<file path="src/rtl/mem_access_ctrl_if.sv">
// Bundle of the CPU-side request/response signals and the RAM handshake signals.
// The controller uses the slave modport; the environment (CPU + RAM) uses master.
interface mem_access_ctrl_if;
  logic        req;
  logic [5:0]  op;
  logic [31:0] addr;
  logic [31:0] wdata;
  logic        busy;
  logic        done;
  logic        err;
  logic [31:0] rdata;
  logic        mov;
  logic        rw;
  logic [31:0] ram_addr;
  logic [31:0] ram_din;
  logic [5:0]  ram_op;
  logic        moc;
  logic [31:0] ram_dout;

  modport slave (
    input  req, op, addr, wdata, moc, ram_dout,
    output busy, done, err, rdata, mov, rw, ram_addr, ram_din, ram_op
  );

  modport master (
    output req, op, addr, wdata, moc, ram_dout,
    input  busy, done, err, rdata, mov, rw, ram_addr, ram_din, ram_op
  );
endinterface

</file>
<file path="src/rtl/mem_access_ctrl.sv">
// Load/store sequencer between the CPU datapath and a byte-addressed RAM (MOV/MOC handshake).
// Define ALIGN_CHECK_EN to reject unaligned halfword/word accesses before they reach the RAM.
module mem_access_ctrl #(
  parameter int unsigned ADDR_MAX       = 511,
  parameter int unsigned TIMEOUT_CYCLES = 16
) (
  input logic               clk,
  input logic               reset,
  mem_access_ctrl_if.slave  bus_io
);

  localparam int unsigned CntW = $clog2(TIMEOUT_CYCLES + 1);

  localparam logic [5:0] OpLb  = 6'b100000;
  localparam logic [5:0] OpLh  = 6'b100001;
  localparam logic [5:0] OpLw  = 6'b100011;
  localparam logic [5:0] OpLbu = 6'b100100;
  localparam logic [5:0] OpLhu = 6'b100101;
  localparam logic [5:0] OpSb  = 6'b101000;
  localparam logic [5:0] OpSh  = 6'b101001;
  localparam logic [5:0] OpSw  = 6'b101011;

  typedef enum logic [1:0] {StIdle, StIssue, StWait, StFin} state_e;

  state_e            state_q;
  logic [5:0]        op_q;
  logic [CntW-1:0]   cnt_q;
  logic              busy_q, done_q, err_q, mov_q, rw_q;
  logic [31:0]       rdata_q, ram_addr_q, ram_din_q;
  logic [5:0]        ram_op_q;

  logic              op_ok, misalign, range_bad, reject;
  logic [2:0]        size;
  logic [32:0]       last_byte;
  logic [5:0]        ram_op_map;
  logic [31:0]       ld_data;

  // Request decode, evaluated on the live inputs while idle.
  always_comb begin
    op_ok    = 1'b1;
    size     = 3'd1;
    misalign = 1'b0;
    unique case (bus_io.op)
      OpLb, OpLbu, OpSb: size = 3'd1;
      OpLh, OpLhu, OpSh: size = 3'd2;
      OpLw, OpSw:        size = 3'd4;
      default:           op_ok = 1'b0;
    endcase
`ifdef ALIGN_CHECK_EN
    if (size == 3'd2) misalign = bus_io.addr[0];
    if (size == 3'd4) misalign = |bus_io.addr[1:0];
`else
    misalign = 1'b0;
`endif
    // 33-bit sum so an access wrapping past 2^32-1 is caught as out of range.
    last_byte  = {1'b0, bus_io.addr} + {30'd0, size} - 33'd1;
    range_bad  = last_byte > 33'(ADDR_MAX);
    reject     = !op_ok || range_bad || misalign;
    ram_op_map = (bus_io.op == OpLb) ? OpLbu :
                 (bus_io.op == OpLh) ? OpLhu : bus_io.op;
  end

  always_comb begin
    ld_data = bus_io.ram_dout;
    if (op_q == OpLb) ld_data = {{24{bus_io.ram_dout[7]}}, bus_io.ram_dout[7:0]};
    if (op_q == OpLh) ld_data = {{16{bus_io.ram_dout[15]}}, bus_io.ram_dout[15:0]};
  end

  always_ff @(posedge clk) begin
    if (reset) begin
      state_q    <= StIdle;
      op_q       <= '0;
      cnt_q      <= '0;
      busy_q     <= 1'b0;
      done_q     <= 1'b0;
      err_q      <= 1'b0;
      mov_q      <= 1'b0;
      rw_q       <= 1'b0;
      rdata_q    <= '0;
      ram_addr_q <= '0;
      ram_din_q  <= '0;
      ram_op_q   <= '0;
    end else begin
      unique case (state_q)
        StIdle: begin
          if (bus_io.req) begin
            op_q   <= bus_io.op;
            busy_q <= 1'b1;
            if (reject) begin
              state_q <= StFin;
              done_q  <= 1'b1;
              err_q   <= 1'b1;
            end else begin
              state_q    <= StIssue;
              mov_q      <= 1'b1;
              rw_q       <= ~bus_io.op[3];
              ram_addr_q <= bus_io.addr;
              ram_din_q  <= bus_io.wdata;
              ram_op_q   <= ram_op_map;
              cnt_q      <= '0;
            end
          end
        end
        StIssue: state_q <= StWait;
        StWait: begin
          if (bus_io.moc) begin
            if (!op_q[3]) rdata_q <= ld_data;
            mov_q   <= 1'b0;
            done_q  <= 1'b1;
            err_q   <= 1'b0;
            state_q <= StFin;
          end else if (cnt_q == CntW'(TIMEOUT_CYCLES - 1)) begin
            cnt_q   <= cnt_q + 1'b1;
            mov_q   <= 1'b0;
            done_q  <= 1'b1;
            err_q   <= 1'b1;
            state_q <= StFin;
          end else begin
            cnt_q <= cnt_q + 1'b1;
          end
        end
        StFin: begin
          done_q  <= 1'b0;
          err_q   <= 1'b0;
          busy_q  <= 1'b0;
          state_q <= StIdle;
        end
        default: state_q <= StIdle;
      endcase
    end
  end

  assign bus_io.busy     = busy_q;
  assign bus_io.done     = done_q;
  assign bus_io.err      = err_q;
  assign bus_io.rdata    = rdata_q;
  assign bus_io.mov      = mov_q;
  assign bus_io.rw       = rw_q;
  assign bus_io.ram_addr = ram_addr_q;
  assign bus_io.ram_din  = ram_din_q;
  assign bus_io.ram_op   = ram_op_q;

endmodule
</file>
<file path="src/flat_wrapper.sv">
// flat-port wrapper written by rule: the top's interface ports become plain ports
module mem_access_ctrl_flat 
#(
  parameter int unsigned ADDR_MAX       = 511,
  parameter int unsigned TIMEOUT_CYCLES = 16
)
  (clk, reset, bus_io_req, bus_io_op, bus_io_addr, bus_io_wdata, bus_io_moc, bus_io_ram_dout, bus_io_busy, bus_io_done, bus_io_err, bus_io_rdata, bus_io_mov, bus_io_rw, bus_io_ram_addr, bus_io_ram_din, bus_io_ram_op);
  mem_access_ctrl_if bus_io_i ();
  input logic clk;
  input logic reset;
  input wire logic [$bits(bus_io_i.req)-1:0] bus_io_req;
  input wire logic [$bits(bus_io_i.op)-1:0] bus_io_op;
  input wire logic [$bits(bus_io_i.addr)-1:0] bus_io_addr;
  input wire logic [$bits(bus_io_i.wdata)-1:0] bus_io_wdata;
  input wire logic [$bits(bus_io_i.moc)-1:0] bus_io_moc;
  input wire logic [$bits(bus_io_i.ram_dout)-1:0] bus_io_ram_dout;
  output wire logic [$bits(bus_io_i.busy)-1:0] bus_io_busy;
  output wire logic [$bits(bus_io_i.done)-1:0] bus_io_done;
  output wire logic [$bits(bus_io_i.err)-1:0] bus_io_err;
  output wire logic [$bits(bus_io_i.rdata)-1:0] bus_io_rdata;
  output wire logic [$bits(bus_io_i.mov)-1:0] bus_io_mov;
  output wire logic [$bits(bus_io_i.rw)-1:0] bus_io_rw;
  output wire logic [$bits(bus_io_i.ram_addr)-1:0] bus_io_ram_addr;
  output wire logic [$bits(bus_io_i.ram_din)-1:0] bus_io_ram_din;
  output wire logic [$bits(bus_io_i.ram_op)-1:0] bus_io_ram_op;
  assign bus_io_i.req = bus_io_req;
  assign bus_io_i.op = bus_io_op;
  assign bus_io_i.addr = bus_io_addr;
  assign bus_io_i.wdata = bus_io_wdata;
  assign bus_io_i.moc = bus_io_moc;
  assign bus_io_i.ram_dout = bus_io_ram_dout;
  assign bus_io_busy = bus_io_i.busy;
  assign bus_io_done = bus_io_i.done;
  assign bus_io_err = bus_io_i.err;
  assign bus_io_rdata = bus_io_i.rdata;
  assign bus_io_mov = bus_io_i.mov;
  assign bus_io_rw = bus_io_i.rw;
  assign bus_io_ram_addr = bus_io_i.ram_addr;
  assign bus_io_ram_din = bus_io_i.ram_din;
  assign bus_io_ram_op = bus_io_i.ram_op;
  mem_access_ctrl #(.ADDR_MAX(ADDR_MAX), .TIMEOUT_CYCLES(TIMEOUT_CYCLES)) u_core (.clk(clk), .reset(reset), .bus_io(bus_io_i));
endmodule
</file>
<file path="config.mk">
export PLATFORM = ihp-sg13g2
export DESIGN_NAME = mem_access_ctrl_flat
export DESIGN_NICKNAME = d
export VERILOG_FILES = /design/src/rtl/mem_access_ctrl_if.sv /design/src/rtl/mem_access_ctrl.sv /design/src/flat_wrapper.sv
export SDC_FILE = /design/constraint.sdc
export NUM_CORES = 1
export LEC_CHECK = 0
export BUFFER_PORTS_ARGS = -buffer_cell sg13g2_buf_1
export CORE_UTILIZATION = 25
export CTS_BUF_LIST = sg13g2_buf_4
export CTS_CLUSTER_DIAMETER = 40
export DETAILED_ROUTE_END_ITERATION = 16
export SKIP_LAST_GASP = 1
export SLEW_MARGIN = 10
export SYNTH_ARGS = -nofsm -noshare
export SYNTH_HDL_FRONTEND = slang
export SYNTH_SLANG_ARGS = --single-unit
</file>
<file path="constraint.sdc">
create_clock -name clk -period 4.6 [get_ports clk]
set_clock_uncertainty 0.2 [all_clocks]
set_input_delay 0.92 -clock clk [delete_from_list [all_inputs] [get_ports clk]]
set_output_delay 0.92 -clock clk [all_outputs]
set_load 0.05 [all_outputs]
</file>
==> flow_metrics.tcl, run 1 <==
set metrics [dict create \
    status "finished, violations left" \
    violations "fanout limit" \
    synth_area_per_cell_um2 15.9 \
    cp_cell_sequence "buf_1 > nand3b_1 > a21oi_2 > a22oi_1 > o21ai_1 > a21oi_1 > or4_1 > or4_1 > nor4_2 > buf_2 > buf_1 > mux2_2" \
    drt-total-wl_um 33300 \
    critPathCaptureType "register" \
    grt_pass1_wl_um 50400 \
    postCtsHoldBufs 0 \
    crit_fanout 8 \
    r2r_cells 7 \
    crit_type "in2reg" \
    start_util_pct 25.4 \
    grt_start_max_net_pins 17 \
    p_leak_nw 2380 \
    fin_crit_ns 3.50 \
    cts.repair.resized 0 \
    endpoint "u_core.bus_io.ram_addr[6]$_SDFFE_PP0P_" \
    setup_violations 0 \
    whs_ns 0.0736 \
    firstDrtPassIters 4 \
    via_per_inst 5.62 \
    cp.required_ns 4.66 \
    clk_latency_ns 0.39 \
    vias 6941 \
    slew_headroom_pct 79.3 \
    netlist_area_um2 13600 \
    final_util_pct 30.2 \
    tns_ns 0 \
    ys_ff_latch 120 \
    start_kind "input port" \
    r2r_start "u_core.state_q[0]$_SDFFE_PP0P_" \
    port_buffers 212 \
    area_delta_synth_final_pct 19.1 \
    slowest_delay_ns 0.39 \
    overflow 0 \
    cts_tree "built" \
    drv_fanout 1 \
    power_w 0.00246 \
    synthCells 855 \
    grtUsageTotal_pct 5.99 \
    cp_num_cells 12 \
    htree_num_levels 5 \
    post-cts-setup-buffers 0 \
    crit_buf_inv 3 \
    rr_endpoint "u_core.bus_io.ram_addr[6]$_SDFFE_PP0P_" \
    clock-sinks 120 \
    place_hpwl_um 27500 \
    wl_per_cell_um 27.0 \
    yosysUniqueCellTypes 40 \
    min_path_type "reg2reg" \
    clkPwrFrac_pct 28.1 \
    clk_root_buffer_cell "buf_4" \
    die_w_um 268 \
    cp_slowest_cell "nor4_2" \
    drt_iter0_drc 361 \
    path_delay_family "simple AND/OR/NAND/NOR gates" \
    rsz0062_at_grt "false" \
    ir_worst_vdd_v 0.00292 \
    cts_buffers 49 \
    post-route-period-util_pct 76.0 \
    synth_warnings 1 \
    drive_above_1_share_pct 5.59 \
    die-area_um2 72100 \
    power_density_nw_per_um2 152 \
    worst_slack_ns 1.10 \
    max_freq_ghz 0.286 \
    cp.arrival_ns 3.56 \
    io_pins 213 \
    drc 0 \
    timing.critical_path.from "bus_io_op[0]" \
    diodes 0 \
    ys_seq_area_share_pct 43.2 \
    maxSlewViolCount 0 \
    tightest_slew_ns 0.519 \
    nNetsFinal 1334 \
    pre_cts_slack_ns 0.685 \
    antenna_found_initial 0 \
    gp_congestion 0.535 \
    power_frac_seq_pct 60.0 \
    p_sw_w 0.000515 \
    path_clk_slew_ns 0.04 \
    swShare_pct 20.9 \
    core_um2 53700 \
    nWellTaps 0 \
    fp.dieH_um 268 \
    max_cap_violations 0 \
    hold_violations 0 \
    p_int_w 0.00194 \
    rows 61 \
    combinationalPowerShare_pct 11.9 \
    rrSetupSlack_ns 2.54 \
    ant_nets 0 \
    cts_buffer_depth 3 \
    grt_pass1_vias 7272 \
]
-- sequential cells by signal, indices dropped and copies added, names as in the netlist --
name and flops:
u_core.bus_io.rw 1, u_core.bus_io.ram_op 6, u_core.bus_io.ram_addr 32, u_core.bus_io.mov 1, u_core.bus_io.rdata 32, u_core.op_q 6
u_core.cnt_q 5, u_core.bus_io.done 1, u_core.bus_io.ram_din 32, u_core.bus_io.err 1, u_core.bus_io.busy 1, u_core.state_q 2
-- per-stage QoR --
stage               area, um2  std cells
floorplan               14500        974
global placement        15500       1177
detailed placement      15500       1177
CTS                     16200       1234
global route            16200       1234
finish                  16200       1234
-- power by group through the flow --
stage | Sequential [W] | Clock, W | Combinational, W
after floorplan | 0.00154 | 0 | 0.000167
after global placement | 0.00149 | 0 | 0.000289
after detailed placement | 0.00149 | 0 | 0.000292
after CTS | 0.00148 | 0.000704 | 0.000293
after global routing | 0.00148 | 0.000755 | 0.000324
final | 0.00148 | 0.000691 | 0.000294
-- placed cells by master, fill, tap and decap left out, types with 18 or more instances in the layout --
cell | Yosys | routed
nor2_1 | 57 | 57
o21ai_1 | 76 | 76
buf_4 | 15 | 49
inv_1 | 25 | 33
and3_1 | 33 | 33
a22oi_1 | 18 | 18
nand3_1 | 28 | 28
buf_1 | 39 | 285
mux2_1 | 50 | 50
nor2b_1 | 92 | 92
a21oi_1 | 74 | 74
tiehi | 1 | 120
nand2_1 | 54 | 54
dfrbpq_1 | 120 | 120
-- final cells by class --
class / count / area [um2]
flip-flops and latches: 120 / 5880
tie cells: 120 / 871
multi-input cells: 625 / 6500
fillers: 3670 / 37500
inverters: 25 / 136
clock inverters: 8 / 43.5
repair buffers: 287 / 2090
clock buffers: 49 / 711
-- worst min path at each step --
| stage | cells past startpoint | endpoint | slack [ns] | startpoint |
|---|---|---|---|---|
| 6_report | 1 | u_core.bus_io.ram_addr[11]$_SDFFE_PP0P_ | 0.07 | u_core.bus_io.ram_addr[11]$_SDFFE_PP0P_ |
| 2_1_floorplan | 2 | u_core.op_q[5]$_SDFFE_PP0P_ | 0.08 | u_core.op_q[5]$_SDFFE_PP0P_ |
| 4_1_cts | 1 | u_core.bus_io.ram_addr[25]$_SDFFE_PP0P_ | 0.08 | u_core.bus_io.ram_addr[25]$_SDFFE_PP0P_ |
| 5_1_grt | 1 | u_core.bus_io.ram_addr[13]$_SDFFE_PP0P_ | 0.08 | u_core.bus_io.ram_addr[13]$_SDFFE_PP0P_ |
| 3_3_place_gp | 1 | u_core.bus_io.ram_addr[20]$_SDFFE_PP0P_ | 0.07 | u_core.bus_io.ram_addr[20]$_SDFFE_PP0P_ |
| 3_5_place_dp | 1 | u_core.bus_io.ram_addr[11]$_SDFFE_PP0P_ | 0.07 | u_core.bus_io.ram_addr[11]$_SDFFE_PP0P_ |
-- cell families after synthesis --
| logic type | count (synthesis) | synth area share [%] |
|---|---|---|
| mux | 53 | 7.10 |
| other cells | 1 | 0.0533 |
| flops | 120 | 43.2 |
| buf+inv | 109 | 9.07 |
| simple gates | 378 | 26.5 |
| compound gates | 183 | 12.9 |
| xor+xnor | 11 | 1.17 |
-- metal layers --
layer	vias to the layer above	GRT usage [%]	routed length [um]
Metal3	107	9.70	15200
Metal4	2	0.0954	565
Metal1	3688	-	-
Metal5	-	0	6
Metal2	3144	14.6	17600
-- cell usage after synthesis (all sizes together) --
library cell	count	area (um2)
a21o	7	90.7
a21oi	77	715
a221oi	5	72.6
a22oi	18	195
and2	17	156
and3	33	419
and4	9	131
buf	84	1100
dfrbpq	120	5880
inv	25	136
mux2	53	967
nand2	54	392
nand2b	9	87.1
nand3	28	254
nand3b	6	76.2
nand4	13	142
nor2	58	425
nor2b	92	835
nor3	15	143
nor4	22	305
o21ai	76	689
or2	12	109
or3	5	65.3
or4	5	72.6
tiehi	1	7.26
xnor2	7	102
xor2	4	58.1
Power figures use the tool's default switching activity.
==> run 2, diff against run 1 <==
- ABC_AREA: not set -> 1
- clock period: 4.6 -> 3.3 ns (I/O delays scaled with it)
==> run 2 against run 1 <==
  * The run still ends with fanout limit unresolved
  * Cell count rose by 2.4%
  * Register-to-register slack got worse by 1.2 ns
  * Sequential cell count is the same
  * Power up 40%
  * Clock-buffer cell count unchanged
  * Critical path depth is 17 higher
  * Largest cell class is now registers
  * Largest power group unchanged
  * Highest routed layer is now Metal4
==> flow_metrics.tcl, run 2 <==
set metrics [dict create \
    path_clk_slew_ns 0.03 \
    min_to "u_core.bus_io.ram_addr[22]$_SDFFE_PP0P_" \
    ys_ff_latch 120 \
    antenna_found_initial 0 \
    clock-sinks 120 \
    nWellTaps 0 \
    synth_commonest_cells "139 x inv_1, 132 x nand2_1, 120 x dfrbpq_1" \
    tns_ns 0 \
    clk_root_buffer_cell "buf_4" \
    ir_worst_vdd_v 0.00421 \
    mostFrequentLayoutCells "259 x buf_1, 147 x inv_1, 132 x nand2_1, 120 x dfrbpq_1, 120 x tiehi" \
    synth_area_per_cell_um2 14.8 \
    cp.required_ns 3.35 \
    slew_headroom_pct 79.5 \
    power_w 0.00344 \
    cts_tree "built" \
    maxSlewViolCount 0 \
    cp_slowest_cell "nand3_1" \
    multi_input_area_um2 5370 \
    critPathCaptureType "register" \
    crit_path_frequent_cell "nand2_2" \
    io_pins 213 \
    via_per_inst 5.01 \
    p_leak_nw 2180 \
    grtUsageTotal_pct 5.76 \
    power_density_nw_per_um2 218 \
    drive_above_1_share_pct 11.6 \
    status "finished, violations left" \
    ant_nets 0 \
    post-route-period-util_pct 86.5 \
    layout.cells.non_filler 1263 \
    hold_path_depth 1 \
    grt_start_max_net_pins 17 \
    hold_violations 0 \
    yosysTopAreaCellShare_pct 46.5 \
    die-area_um2 67500 \
    rr_endpoint "u_core.bus_io.rdata[9]$_SDFFE_PP0P_" \
    synth_warnings 1 \
    tightest_slew_ns 0.515 \
    drv_fanout 1 \
    violations "fanout limit" \
    crit_fanout 8 \
    yosysUniqueCellTypes 31 \
    regArea_um2 5880 \
    vias 6328 \
    layout_commonest_cell "buf_1" \
    cts.repair.resized 0 \
    drt_iter0_drc 244 \
    cp.arrival_ns 2.90 \
    slowest_delay_ns 0.14 \
    port_buffers 212 \
    path_delay_family "simple AND/OR/NAND/NOR gates" \
    cts_buffers 49 \
    drt-total-wl_um 29500 \
    die_w_um 260 \
    grt_pass1_vias 6837 \
    rows 59 \
    min_path_type "reg2reg" \
    max_freq_ghz 0.350 \
    area_delta_synth_final_pct 24.7 \
    r2r_start "u_core.state_q[1]$_SDFFE_PP0P_" \
    drc 0 \
    nNetsFinal 1363 \
    grt_pass1_wl_um 45500 \
    cts_buffer_depth 3 \
    start_kind "input port" \
    setup_violations 0 \
    fin_crit_ns 2.85 \
    yosys.area.top_type "dfrbpq_1" \
    fill_cells 3434 \
    overflow 0 \
    wl_per_cell_um 23.3 \
    dpl.cell_count 1206 \
    synthCells 856 \
    diodes 0 \
    min_from "u_core.bus_io.ram_addr[22]$_SDFFE_PP0P_" \
    yosysMostFrequentCell "inv_1" \
    gp_congestion 0.545 \
    core_um2 50000 \
    fp.dieH_um 260 \
    place_hpwl_um 24200 \
    firstDrtPassIters 4 \
    start_util_pct 25.3 \
    r2r_cells 6 \
    crit_type "in2reg" \
    netlist_top_cells_area "dfrbpq_1 47%, nand2_1 7.6%, o21ai_1 7.5%, inv_1 6.0%, nand2_2 3.4%" \
    rsz0062_at_grt "false" \
    clk_latency_ns 0.38 \
    post-cts-setup-buffers 0 \
    netlist_area_um2 12600 \
    ys_seq_area_share_pct 46.5 \
    max_cap_violations 0 \
    htree_num_levels 5 \
    ys.flop_type "dfrbpq_1" \
    rrSetupSlack_ns 1.31 \
    postCtsHoldBufs 0 \
    crit_buf_inv 5 \
]
==> run 2: cell types whose count changed after synthesis, moves of 31 or more <==
cell	delta
nand2_1	+78
nand2_2	+40
nor2b_1	-80
a21oi_1	-31
mux2_1	-50
inv_1	+114
==> run 2: layer usage <==
metal / up-vias / GRT usage (%) / routed length [um]
Metal5: - / 0 / 0
Metal4: 0 / 0.0763 / 307
Metal3: 66 / 9.42 / 13100
Metal2: 2738 / 14.0 / 16100
Metal1: 3524 / - / -
==> run 2: kinds of logic (layout without fill, tap and decap cells) <==
group,after synthesis,after routing,share of synthesized area [%]
AND/OR/NAND/NOR,312,312,21.5
XOR/XNOR,37,37,4.25
flip-flops,120,120,46.5
other,1,120,0.0574
buffers and inverters,185,473,11.0
AO/OA/AOI/OAI,201,201,16.7
==> run 2: layout make-up <==
type                            instances  share of cell area [%]
Clock buffer                           49                    4.51
Clock inverter                          8                   0.276
Inverter                              146                    5.24
Multi-Input combinational cell        550                    34.1
Sequential cell                       120                    37.3
Tie cell                              120                    5.52
Timing Repair Buffer                  270                    13.1
==> run 2: worst max-delay path by stage <==
| stage | startpoint | end | slack [ns] | depth (start not counted) |
|---|---|---|---|---|
| floorplan | bus_io_op[2] | u_core.bus_io.ram_din[10]$_SDFFE_PP0P_ | 0.49 | 27 |
| global placement | bus_io_op[5] | u_core.bus_io.ram_din[7]$_SDFFE_PP0P_ | 0.03 | 32 |
| detailed placement | bus_io_op[5] | u_core.bus_io.ram_din[26]$_SDFFE_PP0P_ | 0.03 | 29 |
| CTS | bus_io_op[5] | u_core.bus_io.ram_din[27]$_SDFFE_PP0P_ | 0.43 | 29 |
| global route | bus_io_op[5] | u_core.bus_io.ram_din[28]$_SDFFE_PP0P_ | 0.19 | 29 |
| finish | bus_io_op[5] | u_core.bus_io.ram_din[27]$_SDFFE_PP0P_ | 0.45 | 29 |
==> run 2: power by group <==
part           switching [W]  internal (W)  total, W
clock               0.000425      0.000548  0.000975
combinational       0.000276      0.000133  0.000410
sequential         0.0000166       0.00203   0.00205
==> run 2: through the flow <==
| stage | setup WS, ns | utilization [%] | hold slack (ns) | cell area [um2] |
|---|---|---|---|---|
| floorplan | 0.494 | - | 0.0667 | 13500 |
| global placement | 0.0257 | 30.0 | 0.0717 | 15000 |
| detailed placement | 0.0310 | 30.0 | 0.0729 | 15000 |
| CTS | 0.432 | 31.5 | 0.0840 | 15800 |
| global route | 0.189 | 31.5 | 0.0952 | 15800 |
| finish | 0.446 | 31.5 | 0.0795 | 15800 |
==> run 3, diff against run 2 <==
- CORE_ASPECT_RATIO: not set -> 0.7
==> run 3 against run 2 <==
  * Via count grew 1.6%
  * Clock-buffer cell count unchanged
  * The run still ends with fanout limit unresolved
  * Critical path type unchanged
  * Cell count unchanged
  * Design area is 0.12% lower
  * Sequential cell count unchanged
==> flow_metrics.tcl, run 3 (synthesis gave the netlist of run 2 again) <==
set metrics [dict create \
    status "finished, violations left" \
    violations "fanout limit" \
    cp.required_ns 3.36 \
    grt_pass1_wl_um 45400 \
    crit_type "in2reg" \
    drv_fanout 1 \
    area_delta_synth_final_pct 24.6 \
    layout.cells.non_filler 1263 \
    min_path_type "reg2reg" \
    antenna_found_initial 0 \
    mostFrequentLayoutCells "260 x buf_1, 147 x inv_1, 132 x nand2_1, 120 x dfrbpq_1, 120 x tiehi" \
    wl_metal4_um 142 \
    tns_ns 0 \
    rsz0062_at_grt "false" \
    grtUsageTotal_pct 5.82 \
    postCtsHoldBufs 0 \
    clock-sinks 120 \
    port_buffers 212 \
    die-area_um2 67800 \
    path_clk_slew_ns 0.04 \
    start_util_pct 25.4 \
    multi_input_area_um2 5370 \
    dpl.cell_count 1206 \
    io_pins 213 \
    place_hpwl_um 24500 \
    regArea_um2 5880 \
    nNetsFinal 1363 \
    drt-total-wl_um 29900 \
    cts.repair.resized 0 \
    r2r_start "u_core.state_q[1]$_SDFFE_PP0P_" \
    ant_nets 0 \
    grt_start_max_net_pins 17 \
    gp_congestion 0.561 \
    nWellTaps 0 \
    firstDrtPassIters 4 \
    clk_latency_ns 0.38 \
    wl_per_cell_um 23.7 \
    timing.critical_path.from "bus_io_op[1]" \
    critPathCaptureType "register" \
    fin_crit_ns 2.84 \
    rows 49 \
    diodes 0 \
    cts_tree "built" \
    maxSlewViolCount 0 \
    dpl_cell_area_um2 15000 \
    fin_area_um2 15800 \
    final_util_pct 31.7 \
    max_cap_violations 0 \
    ir_worst_vdd_v 0.00284 \
    post-route-period-util_pct 86.0 \
    cp.arrival_ns 2.90 \
    htree_num_levels 5 \
    wl_metal3_um 14500 \
    drc 0 \
    cts_buffers 49 \
    drive_above_1_share_pct 11.5 \
    post-cts-setup-buffers 0 \
    crit_fanout 8 \
    slew_headroom_pct 83.8 \
    max_freq_ghz 0.352 \
    vias 6431 \
    tightest_slew_ns 0.405 \
    die_w_um 304 \
    via_per_inst 5.09 \
    layout_commonest_cell "buf_1" \
    power_density_nw_per_um2 220 \
    cts_buffer_depth 3 \
    metal2_length_um 15300 \
    fill_cells 3380 \
    crit_path_frequent_cell "nand2_2" \
    start_kind "input port" \
    clk_root_buffer_cell "buf_4" \
    overflow 0 \
    fp.dieH_um 223 \
    core_um2 49700 \
    setup_violations 0 \
    min_from "u_core.bus_io.ram_addr[18]$_SDFFE_PP0P_" \
    grt_pass1_vias 6918 \
    cp_slowest_cell "buf_1" \
    slowest_delay_ns 0.15 \
    hold_violations 0 \
    drt_iter0_drc 220 \
    p_leak_nw 2170 \
]
run 3: worst paths after layout:
kind	depth (start not counted)	slack, ns	endpoint
setup / recovery	29	0.46	u_core.bus_io.ram_din[11]$_SDFFE_PP0P_
hold / removal	1	0.08	u_core.bus_io.ram_addr[18]$_SDFFE_PP0P_
setup reg to reg	7	1.36	u_core.bus_io.rdata[23]$_SDFFE_PP0P_
hold reg to reg	1	0.08	u_core.bus_io.ram_addr[18]$_SDFFE_PP0P_
run 3: cell type report:
cell class	instances	share of cell area, %
Sequential cell	120	37.3
Multi-Input combinational cell	550	34.1
Tie cell	120	5.53
Inverter	146	5.24
Clock buffer	49	4.52
Clock inverter	8	0.276
Timing Repair Buffer	270	13.0
run 3: power breakdown:
group	switching, W	internal [W]	total (W)
registers	0.0000159	0.00203	0.00205
clock network	0.000447	0.000548	0.000997
logic	0.000282	0.000133	0.000416
run 3: per-stage QoR:
stage | hold WS (ns) | power (W) | worst slack [ns]
floorplan | 0.0667 | 0.00236 | 0.494
global placement | 0.0717 | 0.00248 | 0.130
global route | 0.0937 | 0.00363 | 0.225
finish | 0.0808 | 0.00346 | 0.461
CTS | 0.0853 | 0.00350 | 0.448
detailed placement | 0.0727 | 0.00249 | 0.0346
run 3: worst max-delay path, delay by kind of cell:
kind            cells  cell delay (ns)
simple gates       21             1.49
xor+xnor            1             0.09
compound gates      2             0.16
buf+inv             5             0.48
run 3: routing by layer:
metal	vias to the layer above	track usage, %	part of all wire, %
Metal1	3536	-	-
Metal4	0	0	0.47
Metal2	2862	13.2	51
Metal5	-	0	0
Metal3	33	10.3	48
